==> config.mk <==
export PLATFORM = ihp-sg13g2
export DESIGN_NAME = mtx_stream_loader
export DESIGN_NICKNAME = d
export VERILOG_FILES = /design/src/rtl/mtx_stream_loader.sv
export SDC_FILE = /design/constraint.sdc
export NUM_CORES = 1
export LEC_CHECK = 0
export ABC_AREA = 1
export BUFFER_PORTS_ARGS = -buffer_cell sg13g2_buf_2
export CORE_MARGIN = 20
export CORE_UTILIZATION = 50
export DETAILED_ROUTE_END_ITERATION = 16
export HOLD_SLACK_MARGIN = 0.12
export PLACE_DENSITY_LB_ADDON = 0.05
export SYNTH_ARGS = -nofsm -noshare
export SYNTH_HDL_FRONTEND = slang
export SYNTH_SLANG_ARGS = --single-unit
==> constraint.sdc <==
create_clock -name clk -period 1.7 [get_ports clk]
set_input_delay 0.085 -clock clk [delete_from_list [all_inputs] [get_ports clk]]
set_output_delay 0.085 -clock clk [all_outputs]
set_load 0.005 [all_outputs]
==> src/rtl/mtx_stream_loader.sv <==
// mtx_stream_loader
// Double-buffered N x N complex matrix assembler. Cells arrive one at a time
// under valid/ready handshaking and are collected in a shadow bank. Once every
// real and imaginary cell has been seen, the shadow bank is copied to the
// active bank in a single edge, unless the consumer is holding it frozen.
module mtx_stream_loader #(
    parameter  int CELL_W   = 19,
    parameter  int DIM_LOG2 = 1,
    localparam int N        = 2 ** DIM_LOG2,
    localparam int NCELL    = 2 * N * N,
    localparam int CNT_W    = 2 * DIM_LOG2 + 2,
    localparam int IDX_W    = 2 * DIM_LOG2 + 1
) (
    input  logic                      clk,
    input  logic                      reset,
    input  logic [CELL_W-1:0]         in_cell,
    input  logic                      in_imag,
    input  logic [DIM_LOG2-1:0]       in_row,
    input  logic [DIM_LOG2-1:0]       in_col,
    input  logic                      in_valid,
    output logic                      in_ready,
    input  logic                      new_mtx,
    input  logic                      hold,
    output logic [NCELL*CELL_W-1:0]   matrix_flat,
    output logic                      mtx_valid,
    output logic                      done,
    output logic                      dup_err,
    output logic [CNT_W-1:0]          cell_count
);

    typedef enum logic [1:0] {
        S_EMPTY   = 2'd0,
        S_LOADING = 2'd1,
        S_FULL    = 2'd2
    } state_t;

    state_t            state;
    logic              armed;
    logic [NCELL-1:0]  mask;
    logic [CELL_W-1:0] shadow [NCELL];

    // {imag,row,col} concatenated is exactly imag*N*N + row*N + col
    logic [IDX_W-1:0]  idx;
    logic              accept;
    logic [NCELL-1:0]  mask_base;
    logic [NCELL-1:0]  mask_nxt;
    logic [CNT_W-1:0]  cnt_base;
    logic [CNT_W-1:0]  cnt_nxt;
    logic              hit;

    assign idx      = {in_imag, in_row, in_col};
    // Ready depends only on registered state so it never loops back through in_valid;
    // armed keeps it low until the first edge after reset release.
    assign in_ready = armed && (state != S_FULL);
    assign accept   = in_valid && in_ready;

    // Next mask/count: a concurrent new_mtx clears first, then the accepted cell is recorded
    always_comb begin
        mask_base = new_mtx ? '0 : mask;
        cnt_base  = new_mtx ? '0 : cell_count;
        hit       = mask_base[idx];
        mask_nxt  = mask_base;
        if (accept) begin
            mask_nxt[idx] = 1'b1;
        end
        cnt_nxt = cnt_base + {{(CNT_W-1){1'b0}}, accept & ~hit};
    end

    // Ready qualifier: goes high on the first edge after reset is released
    always_ff @(posedge clk or negedge reset) begin
        if (!reset) begin
            armed <= 1'b0;
        end else begin
            armed <= 1'b1;
        end
    end

    // Load/commit FSM with shadow and active banks
    always_ff @(posedge clk or negedge reset) begin
        if (!reset) begin
            state       <= S_EMPTY;
            mask        <= '0;
            cell_count  <= '0;
            matrix_flat <= '0;
            mtx_valid   <= 1'b0;
            done        <= 1'b0;
            dup_err     <= 1'b0;
            for (int k = 0; k < NCELL; k++) begin
                shadow[k] <= '0;
            end
        end else begin
            done    <= 1'b0;
            dup_err <= 1'b0;
            case (state)
                S_FULL: begin
                    if (new_mtx) begin
                        // Discard the completed but uncommitted shadow
                        mask       <= '0;
                        cell_count <= '0;
                        state      <= S_EMPTY;
                    end else if (!hold) begin
                        for (int k = 0; k < NCELL; k++) begin
                            matrix_flat[k*CELL_W +: CELL_W] <= shadow[k];
                        end
                        mtx_valid  <= 1'b1;
                        done       <= 1'b1;
                        mask       <= '0;
                        cell_count <= '0;
                        state      <= S_EMPTY;
                    end
                end
                default: begin
                    mask       <= mask_nxt;
                    cell_count <= cnt_nxt;
                    dup_err    <= accept && hit;
                    if (accept) begin
                        shadow[idx] <= in_cell;
                        state       <= (&mask_nxt) ? S_FULL : S_LOADING;
                    end else if (new_mtx) begin
                        state <= S_EMPTY;
                    end
                end
            endcase
        end
    end

endmodule

==> impl_results.md, run 1 <==
* Count of final max-slew check failures at 0
* Number of buffers created by CTS at 50
* Global-route wire length before repair at 63.93 mm
* Worst slew margin at 87.48%
* CTS tree: built
* Fraction of layout cells with a size suffix above 1 at 21.31%
* Arrival time worst endpoint at 1710 ps
* Unrepaired setup endpoints after global routing: false
* Mapped Nets at 1055
* Crit Path Max Fanout at 8
* Synthesized cell area at 23040 um2
* Skew final at 5.179 ps
* Clock sink count at 322
* Total number of vias at 8162
* Max-fanout violation count at 0
* Main area contributors after synthesis: dfrbpq_1 (68%), mux2_1 (9.5%), o21ai_1 (5.2%)
* Overall Global Routing Usage at 8.429%
* Worst-Skew Late Latency at 310 ps
* Non-Filler Instances at 1403
* I/O Pins at 187
* Dpl cells at 1316
* Synth Instances at 1028
* ANT nets after route at 0
* Die area at 64840 um2
* Most common cell after layout, fill and taps aside: dfrbpq_1
* Vias per inst at 5.818
* VDD IR max at 0.02518 V
* First-pass DRT Iterations at 4
* Critical Path Source Type: flop
* Wire length per cell at 29.77 um
* Syn. warnings at 1
* Total Routed Length at 41.77 mm
* Gp weighted congestion at 0.5277
* DRC at 0
* Die height at 254.6 um
* Synth top area share at 68.48%
* Largest net degree at the start of global routing at 9
* Global route overflow at 0
* Design area at 28170 um2
* Final hold vios at 0
* Max Root-Sink Buffers at 3
* CP required at 1870 ps
* Power Density at 677.6 nW/um2
* Core footprint at 45320 um2
* Hold Crit Class: flop to flop
* Cell taking the most area after synthesis: dfrbpq_1
* Outcome: completed
* Fmax at 0.6524 GHz
* Antenna violations before repair at 0
* Fin nets at 1424
* Setup CP Type: flop to flop
* Synth Register Bits at 322
* Max-cap violation count at 0
* DP Area at 25290 um2
* Synth-to-Final Area Change at 22.31%
* Die W at 254.6 um
* Number of global-route vias before repair at 8998
* Starting Density at 50.83%
* Clk pin slew, worst setup/hold paths at 30 ps
* Final Cycle Share at 90.17%
* Commonest non-fill, non-tap cells in the layout: dfrbpq_1 (322), buf_2 (205), nand2_1 (153)
* Minimum clock period at 1533 ps
* Sequential fraction of the synthesis area at 68.48%
* Slew at the pin closest to its max-slew limit at 314.0 ps
* H-tree levels at 3
* # Taps at 0
* Endpoints failing setup at 0
* Detailed placer's ending HPWL at 31.63 mm
* Synth Area per Inst at 22.41 um2
* P_leak at 1292 nW
* Layout Utilization at 62.17%
* Antenna diode count at 0
* Critical Path Sink Type: flop
* 1st-iter DRT viols at 274
* Count of input and output buffers at 186
* Unique masters post-synth at 30
* Site Rows at 56
* Fillcell total at 2175
* CTS root buffer: buf_8
cell usage after synthesis, drive strengths merged:
| master | count |
|---|---|
| dfrbpq | 322 |
| o21ai | 132 |
| nand4 | 2 |
| nor4 | 1 |
| and2 | 1 |
| a22oi | 1 |
| a21oi | 61 |
| a21o | 3 |
| nor3 | 4 |
| nor2 | 73 |
| or2 | 1 |
| nor2b | 12 |
| tiehi | 1 |
| mux2 | 121 |
| a221oi | 1 |
| nand3 | 7 |
| inv | 68 |
| nand2 | 158 |
| buf | 59 |
final timing paths:
kind	start	endpoint	slack, ps	cells after the start
min in group asynchronous	reset	matrix_flat[0]	440	2
max reg2reg	state[1]	shadow[5]	170	9
min reg2reg	shadow[84]	shadow[84]	290	2
max in group asynchronous	reset	shadow[58]	620	5
max	state[1]	shadow[5]	170	9
min	shadow[84]	shadow[84]	290	2
repair_timing:
action / 4_1_cts / 5_1_grt
setup buffers: 3 / 0
endpoints found under the hold margin: 59 / 0
resized for setup: 0 / 0
setup endpoints to repair: 2 / 0
hold buffers: 26 / 0
flip-flops by register name (all words and copies together), names as in the netlist:
register,count
armed,1
cell_count,4
done,1
dup_err,1
mask,8
matrix_flat,152
mtx_valid,1
shadow,152
state,2
critical path: stages (launching register included):
cell	delay [ps]
dfrbpq_1	170
nor2b_2	100
nor2_2	110
nand2_2	220
nor2b_1	120
buf_1	150
buf_2	150
buf_1	210
nand2_1	90
o21ai_1	60
where the power goes:
group | internal [mW] | total (mW) | switching, mW
registers | 11.3 | 11.5 | 0.257
clock network | 4.55 | 6.76 | 2.21
logic | 0.331 | 0.795 | 0.464
through the flow:
step | worst slack, ps | power [mW] | setup TNS (ps) | hold slack, ps
after floorplan | 592.0 | 11.97 | 0 | 182.0
after global placement | 184.2 | 12.35 | 0 | 261.8
after detailed placement | -23.06 | 12.38 | -39.84 | 265.2
after CTS | 163.0 | 19.16 | 0 | 288.5
after global routing | 16.00 | 19.61 | 0 | 301.7
final | 167.1 | 19.09 | 0 | 286.0
kinds of logic after synthesis:
logic type / count (synthesis) / synth area share, %
AO/OA/AOI/OAI: 198 / 7.876
buffers and inverters: 127 / 5.395
flip-flops: 322 / 68.48
multiplexers: 121 / 9.531
other: 1 / 0.03151
AND/OR/NAND/NOR: 259 / 8.688
cell type report:
| cell class | instances | area (um2) | share of cell area [%] |
|---|---|---|---|
| sequential | 322 | 15770 | 55.99 |
| multi-input combinational | 578 | 6011 | 21.34 |
| timing repair buffer | 376 | 3551 | 12.60 |
| clock buffer | 58 | 2435 | 8.642 |
| inverter | 68 | 395.5 | 1.404 |
| tie | 1 | 7.258 | 0.02576 |
metal layers:
metal	GRT usage (%)	up-vias	routed length, um
Metal2	19.25	3708	21490
Metal5	0	-	0
Metal3	14.88	40	20030
Metal1	-	4414	-
Metal4	0	0	240
Power figures use the tool's default switching activity.
==> run 2, diff against run 1 <==
CELL_PAD_IN_SITES_DETAIL_PLACEMENT = 1   (was unset)
CELL_PAD_IN_SITES_GLOBAL_PLACEMENT = 2   (was unset)
CORE_UTILIZATION = 44   (was 50)
==> impl_results.md, run 2 (synthesis results as in run 1) <==
* Total number of vias at 8272 (+1.3%)
* CTS tree: built
* Post-CTS Setup Bufs at 0 (-3)
* Worst slew margin at 87.97% (+0.49 points)
* DRC at 0 (unchanged)
* Die height at 268.8 um (+5.6%)
* Reg2reg path depth at 10 (+1)
* FF+latch area at 15770 um2 (unchanged)
* Skew final at 5.956 ps (+0.7777 ps)
* CP required at 1880 ps (about the same)
* Minimum clock period at 1523 ps (-9.981 ps)
* Worst path slowest cell: dlygate4sd3_1
* Fin nets at 1419 (-0.35%)
* DP Area at 25190 um2 (-0.42%)
* Largest regs: matrix_flat x152, shadow x152, mask x8
* Wire length per cell at 32.20 um (+8.2%)
* Largest net degree at the start of global routing at 9 (unchanged)
* Design area at 28050 um2 (-0.46%)
* Detailed placer's ending HPWL at 34.30 mm (+8.4%)
* Number of buffers created by CTS at 50 (unchanged)
* Final Cycle Share at 89.58% (-0.59 points)
* Slew at the pin closest to its max-slew limit at 301.7 ps (-12.28 ps)
* Max-cap violation count at 0 (unchanged)
* Final hold vios at 0 (unchanged)
* Clock sink count at 322 (unchanged)
* Power Density at 681.4 nW/um2 (+0.56%)
* Critical path cell sequence: dlygate4sd3_1 > buf_2 > inv_1 > nor3_1 > dlygate4sd3_1 > nand2_1 > buf_2 > buf_1 > o21ai_1
* Crit Path Max Fanout at 8 (unchanged)
* P_leak at 1528 nW (+18%)
* Number of global-route vias before repair at 9171 (+1.9%)
* Post-CTS Resized at 0 (unchanged)
* Commonest non-fill, non-tap cells in the layout: dfrbpq_1 (322), buf_2 (201), nand2_1 (153)
* First-pass DRT Iterations at 4 (unchanged)
* Die area at 72260 um2 (+11%)
* Vias per inst at 5.917 (+1.7%)
* Fraction of layout cells with a size suffix above 1 at 20.53% (-0.78 points)
* Global route overflow at 0 (unchanged)
* Area of the multi-input gates at 6011 um2 (unchanged)
* Max Root-Sink Buffers at 3 (unchanged)
* Crit path largest cell delay at 430 ps (+210 ps)
* Setup CP Type: input pin to flop
* Antenna violations before repair at 0 (unchanged)
* Gp weighted congestion at 0.5260 (-0.32%)
* Antenna diode count at 0 (unchanged)
* Die W at 268.8 um (+5.6%)
* Most common cell after layout, fill and taps aside: dfrbpq_1
* # Taps at 0 (unchanged)
* Fmax at 0.6566 GHz (+0.66%)
* Hold Crit Class: input pin to asynchronous set/reset pin
* Synth-to-Final Area Change at 21.75%
* Total Routed Length at 45.02 mm (+7.8%)
* Sum Neg Setup Slack at 0 ps (unchanged)
* Unrepaired setup endpoints after global routing: false
* Arrival time worst endpoint at 1700 ps (about the same)
* Layout Utilization at 55.04% (-7.1 points)
* Core footprint at 50960 um2 (+12%)
* CTS root buffer: buf_8
* Site Rows at 59 (+5.4%)
* Critical Path Source Type: input pin
* H-tree levels at 3 (unchanged)
* Count of input and output buffers at 186 (unchanged)
* Capture point of the worst reg-to-reg path: matrix_flat[111]
* R2R Setup Slk at 210 ps (+40 ps)
* Hold Buf Count CTS at 26 (unchanged)
* Reg-to-reg critical path startpoint: state[1]
* I/O Pins at 187 (unchanged)
* 1st-iter DRT viols at 257 (-6.2%)
* Endpoints failing setup at 0 (unchanged)
* Overall Global Routing Usage at 8.112% (-0.32 points)
* Fillcell total at 3008 (+38%)
* Worst-Skew Late Latency at 320 ps (about the same)
* ANT nets after route at 0 (unchanged)
* Outcome: completed
* Clk pin slew, worst setup/hold paths at 30 ps (about the same)
* Count of final max-slew check failures at 0 (unchanged)
* Global-route wire length before repair at 68.00 mm (+6.4%)
* VDD IR max at 0.008627 V (-66%)
* Total power at 19.11 mW (about the same)
* Critical Path Sink Type: flop
* Max-fanout violation count at 0 (unchanged)
* Starting Density at 45.21% (-5.6 points)
run 2: worst max-delay path by stage:
stage          startpoint          endpoint  slack (ps)  depth (start not counted)
6_report           in_row        shadow[98]         180                          9
2_1_floorplan    state[1]   matrix_flat[19]         590                          9
5_1_grt          state[1]  matrix_flat[140]          40                         10
3_5_place_dp     state[1]  matrix_flat[138]         180                         10
4_1_cts            in_col        shadow[98]         160                          8
3_3_place_gp     state[1]   matrix_flat[41]         270                          8
run 2: worst max-delay path, delay by kind of cell:
kind                   cells  cell delay [ps]
buffers and inverters      6             1280
AND/OR/NAND/NOR            2              220
AO/OA/AOI/OAI              1              110
run 2: per-stage QoR:
stage	setup WS, ps	hold slack, ps	std cells
4_1_cts	155.7	177.7	1398
3_5_place_dp	180.2	265.0	1314
6_report	177.1	193.7	1398
3_3_place_gp	268.9	257.7	1314
2_1_floorplan	592.0	182.0	1028
5_1_grt	44.57	185.9	1398
run 2: layer usage:
layer   share of wire (%)  up-vias  wire [um]  track usage (%)
Metal5                  0        -          0                0
Metal4               0.53        0        240                0
Metal3                 48       30      21570            13.94
Metal2                 52     3829      23210            19.00
Metal1                  -     4413          -                -
run 2: report_power, final:
part | internal, mW | switching [mW]
clock network | 4.55 | 2.21
logic | 0.332 | 0.482
registers | 11.3 | 0.263
total | 16.2 | 2.95
run 2: area by class of cell:
| cell class | count | area share (%) |
|---|---|---|
| Tie cell | 1 | 0.02588 |
| Clock buffer | 58 | 8.682 |
| Timing Repair Buffer | 371 | 12.20 |
| Sequential cell | 322 | 56.25 |
| Inverter | 68 | 1.410 |
| Multi-Input combinational cell | 578 | 21.43 |
==> run 3, diff against run 2 <==
CORE_UTILIZATION = 37   (was 44)
clock period = 1.25 ns   (was 1.7 ns; I/O delays follow)
==> impl_results.md, run 3 (synthesis results as in run 1) <==
* Placement Setup Slack at -190.6 ps (-370.8 ps)
* Crit Path Max Fanout at 6 (-2)
* Crit path top cell by count: nand2_2
* P_leak at 2136 nW (+40%)
* Worst slew margin at 88.85% (+0.88 points)
* Critical path cell sequence: dlygate4sd3_1 > buf_4 > inv_4 > nor2_1 > nand2_1 > nand2_1 > nor2_2 > nand3_1 > nor3_2 > nand2_2 > nand2_2 > nand3_1 > nand2_2
* Minimum clock period at 1267 ps
* Global route overflow at 0 (unchanged)
* Cell-internal power at 22.00 mW (+36%)
* Worst-Skew Late Latency at 320 ps (about the same)
* Max-cap violation count at 0 (unchanged)
* Sequential share of power at 60.1% (-0.3 points)
* Starting Density at 37.63% (-7.6 points)
* ANT nets after route at 0 (unchanged)
* Total number of vias at 8358 (+1.0%)
* Die height at 289.5 um (+7.7%)
* Detailed placer's ending HPWL at 35.50 mm (+3.5%)
* Antenna violations before repair at 0 (unchanged)
* Commonest non-fill, non-tap cells in the layout: dfrbpq_1 (322), buf_2 (224), nand2_1 (151)
* Number of global-route vias before repair at 9656 (+5.3%)
* Setup ws final at -16.80 ps (-193.9 ps)
* Gp weighted congestion at 0.5126 (-2.5%)
* CP required at 1440 ps (-440 ps)
* Skew final at 10.32 ps (+4.360 ps)
* CTS tree: built
* VDD IR max at 0.01144 V (+33%)
* Number of buffers created by CTS at 50 (unchanged)
* Sw Pwr at 4.128 mW (+40%)
* Count of final max-slew check failures at 0 (unchanged)
* Antenna diode count at 0 (unchanged)
* Final hold vios at 0 (unchanged)
* Max Root-Sink Buffers at 3 (unchanged)
* R2R Setup Slk at 0 ps (-210 ps)
* Reg2reg path depth at 11 (+1)
* Fin nets at 1456 (+2.6%)
* Count of input and output buffers at 186 (unchanged)
* # Taps at 0 (unchanged)
* Clock sink count at 322 (unchanged)
* CTS root buffer: buf_8
* Vias per inst at 5.824 (-1.6%)
* DP Area at 25640 um2 (+1.8%)
* H-tree levels at 3 (unchanged)
* Fmax at 0.7894 GHz
* Core footprint at 61210 um2 (+20%)
* Capture point of the worst reg-to-reg path: cell_count[3]
* Die W at 289.5 um (+7.7%)
* FF+latch area at 15770 um2 (unchanged)
* Hold Crit Class: input pin to flop
* Endpoints failing setup at 1 (+1)
* Total Routed Length at 46.94 mm (+4.3%)
* Final Cycle Share at 101.3%
* Violated checks: setup timing
* Slew at the pin closest to its max-slew limit at 279.6 ps (-22.11 ps)
* CP startpoint: in_col
* Design area at 28870 um2 (+3.0%)
* Die area at 83820 um2 (+16%)
* 1st-iter DRT viols at 237 (-7.8%)
* Comb power frac at 4.4% (about the same)
* Power Density at 905.0 nW/um2 (+33%)
* Max-fanout violation count at 0 (unchanged)
* Clock Power Share at 35.5% (about the same)
* Setup CP Type: input pin to flop
* Area of the multi-input gates at 6027 um2 (+0.27%)
* Overall Global Routing Usage at 7.287% (-0.82 points)
* Reg-to-reg critical path startpoint: state[1]
* I/O Pins at 187 (unchanged)
* Critical Path Sink Type: flop
* Clk pin slew, worst setup/hold paths at 30 ps (about the same)
* Fillcell total at 3804 (+26%)
* Critical Path Source Type: input pin
* Net Sw Frac at 15.80% (+0.35 points)
* Crit path largest cell delay at 390 ps (-40 ps)
* Launch point of the worst hold path: in_row
* Wire length per cell at 32.71 um (+1.6%)
* Global-route wire length before repair at 70.70 mm (+4.0%)
* Hold path endpoint: dup_err
* Fraction of layout cells with a size suffix above 1 at 24.32% (+3.8 points)
* Synth-to-Final Area Change at 25.35%
* Largest net degree at the start of global routing at 9 (unchanged)
* First-pass DRT Iterations at 4 (unchanged)
* Outcome: finished with violations
* Unrepaired setup endpoints after global routing: true
* DRC at 0 (unchanged)
* Worst hold path cell count at 6
* Most common cell after layout, fill and taps aside: dfrbpq_1
* Worst path slowest cell: dlygate4sd3_1
* Arrival time worst endpoint at 1460 ps (-240 ps)
* Largest regs: matrix_flat x152, shadow x152, mask x8
* Site Rows at 65 (+10%)
-- run 3: final cells by class --
type | instances | share of cell area [%]
tie | 1 | 0.02514
sequential | 322 | 54.63
inverter | 68 | 1.376
multi-input combinational | 578 | 20.87
timing repair buffer | 408 | 14.66
clock buffer | 58 | 8.433
-- run 3: how the worst max path moves through the flow --
stage	endpoint	slack, ps	depth (start not counted)
after floorplan	matrix_flat[19]	140	9
after global placement	state[0]	3	10
after detailed placement	matrix_flat[80]	-190	10
after CTS	matrix_flat[83]	0.7	8
after global routing	cell_count[3]	-90	11
final	cell_count[3]	-20	13
-- run 3: worst max-delay path, delay by kind of cell --
family                 cells  cell delay, ps
AND/OR/NAND/NOR           10             860
buffers and inverters      3             530
-- run 3: what timing repair did --
action	4_1_cts	5_1_grt
endpoints found under the hold margin	75	0
gates cloned	0	0
setup buffers	5	9
endpoints found under the setup margin	44	138
hold buffers	26	0
gates resized for setup	12	41
pin swaps	3	7
-- run 3: metrics by stage --
stage / hold slack, ps / setup TNS [ps] / total power, mW / instances / util, %
floorplan: 159.5 / 0 / 16.28 / 1028 / -
global placement: 244.4 / 0 / 16.89 / 1335 / 41.86
detailed placement: 239.7 / -3494 / 16.94 / 1338 / 41.89
CTS: 126.0 / 0 / 26.31 / 1427 / 46.75
global route: 150.8 / -971.5 / 26.91 / 1435 / 47.17
finish: 140.5 / -16.80 / 26.13 / 1435 / 47.17
-- run 3: power groups by stage --
| stage | Clock (mW) | Combinational (mW) | Sequential (mW) |
|---|---|---|---|
| 6_report | 9.28 | 1.14 | 15.7 |
| 5_1_grt | 9.79 | 1.32 | 15.8 |
| 4_1_cts | 9.42 | 1.16 | 15.7 |
| 3_5_place_dp | 0 | 1.09 | 15.8 |
| 3_3_place_gp | 0 | 1.06 | 15.8 |
| 2_1_floorplan | 0 | 0.610 | 15.7 |
-- run 3: per-layer routing --
metal	track usage [%]	vias to the layer above	share of wire [%]	routed length [um]
Metal4	0	0	0.36	171
Metal2	16.36	3858	51	24020
Metal5	0	-	0	0
Metal3	13.08	14	48	22760
Metal1	-	4486	-	-
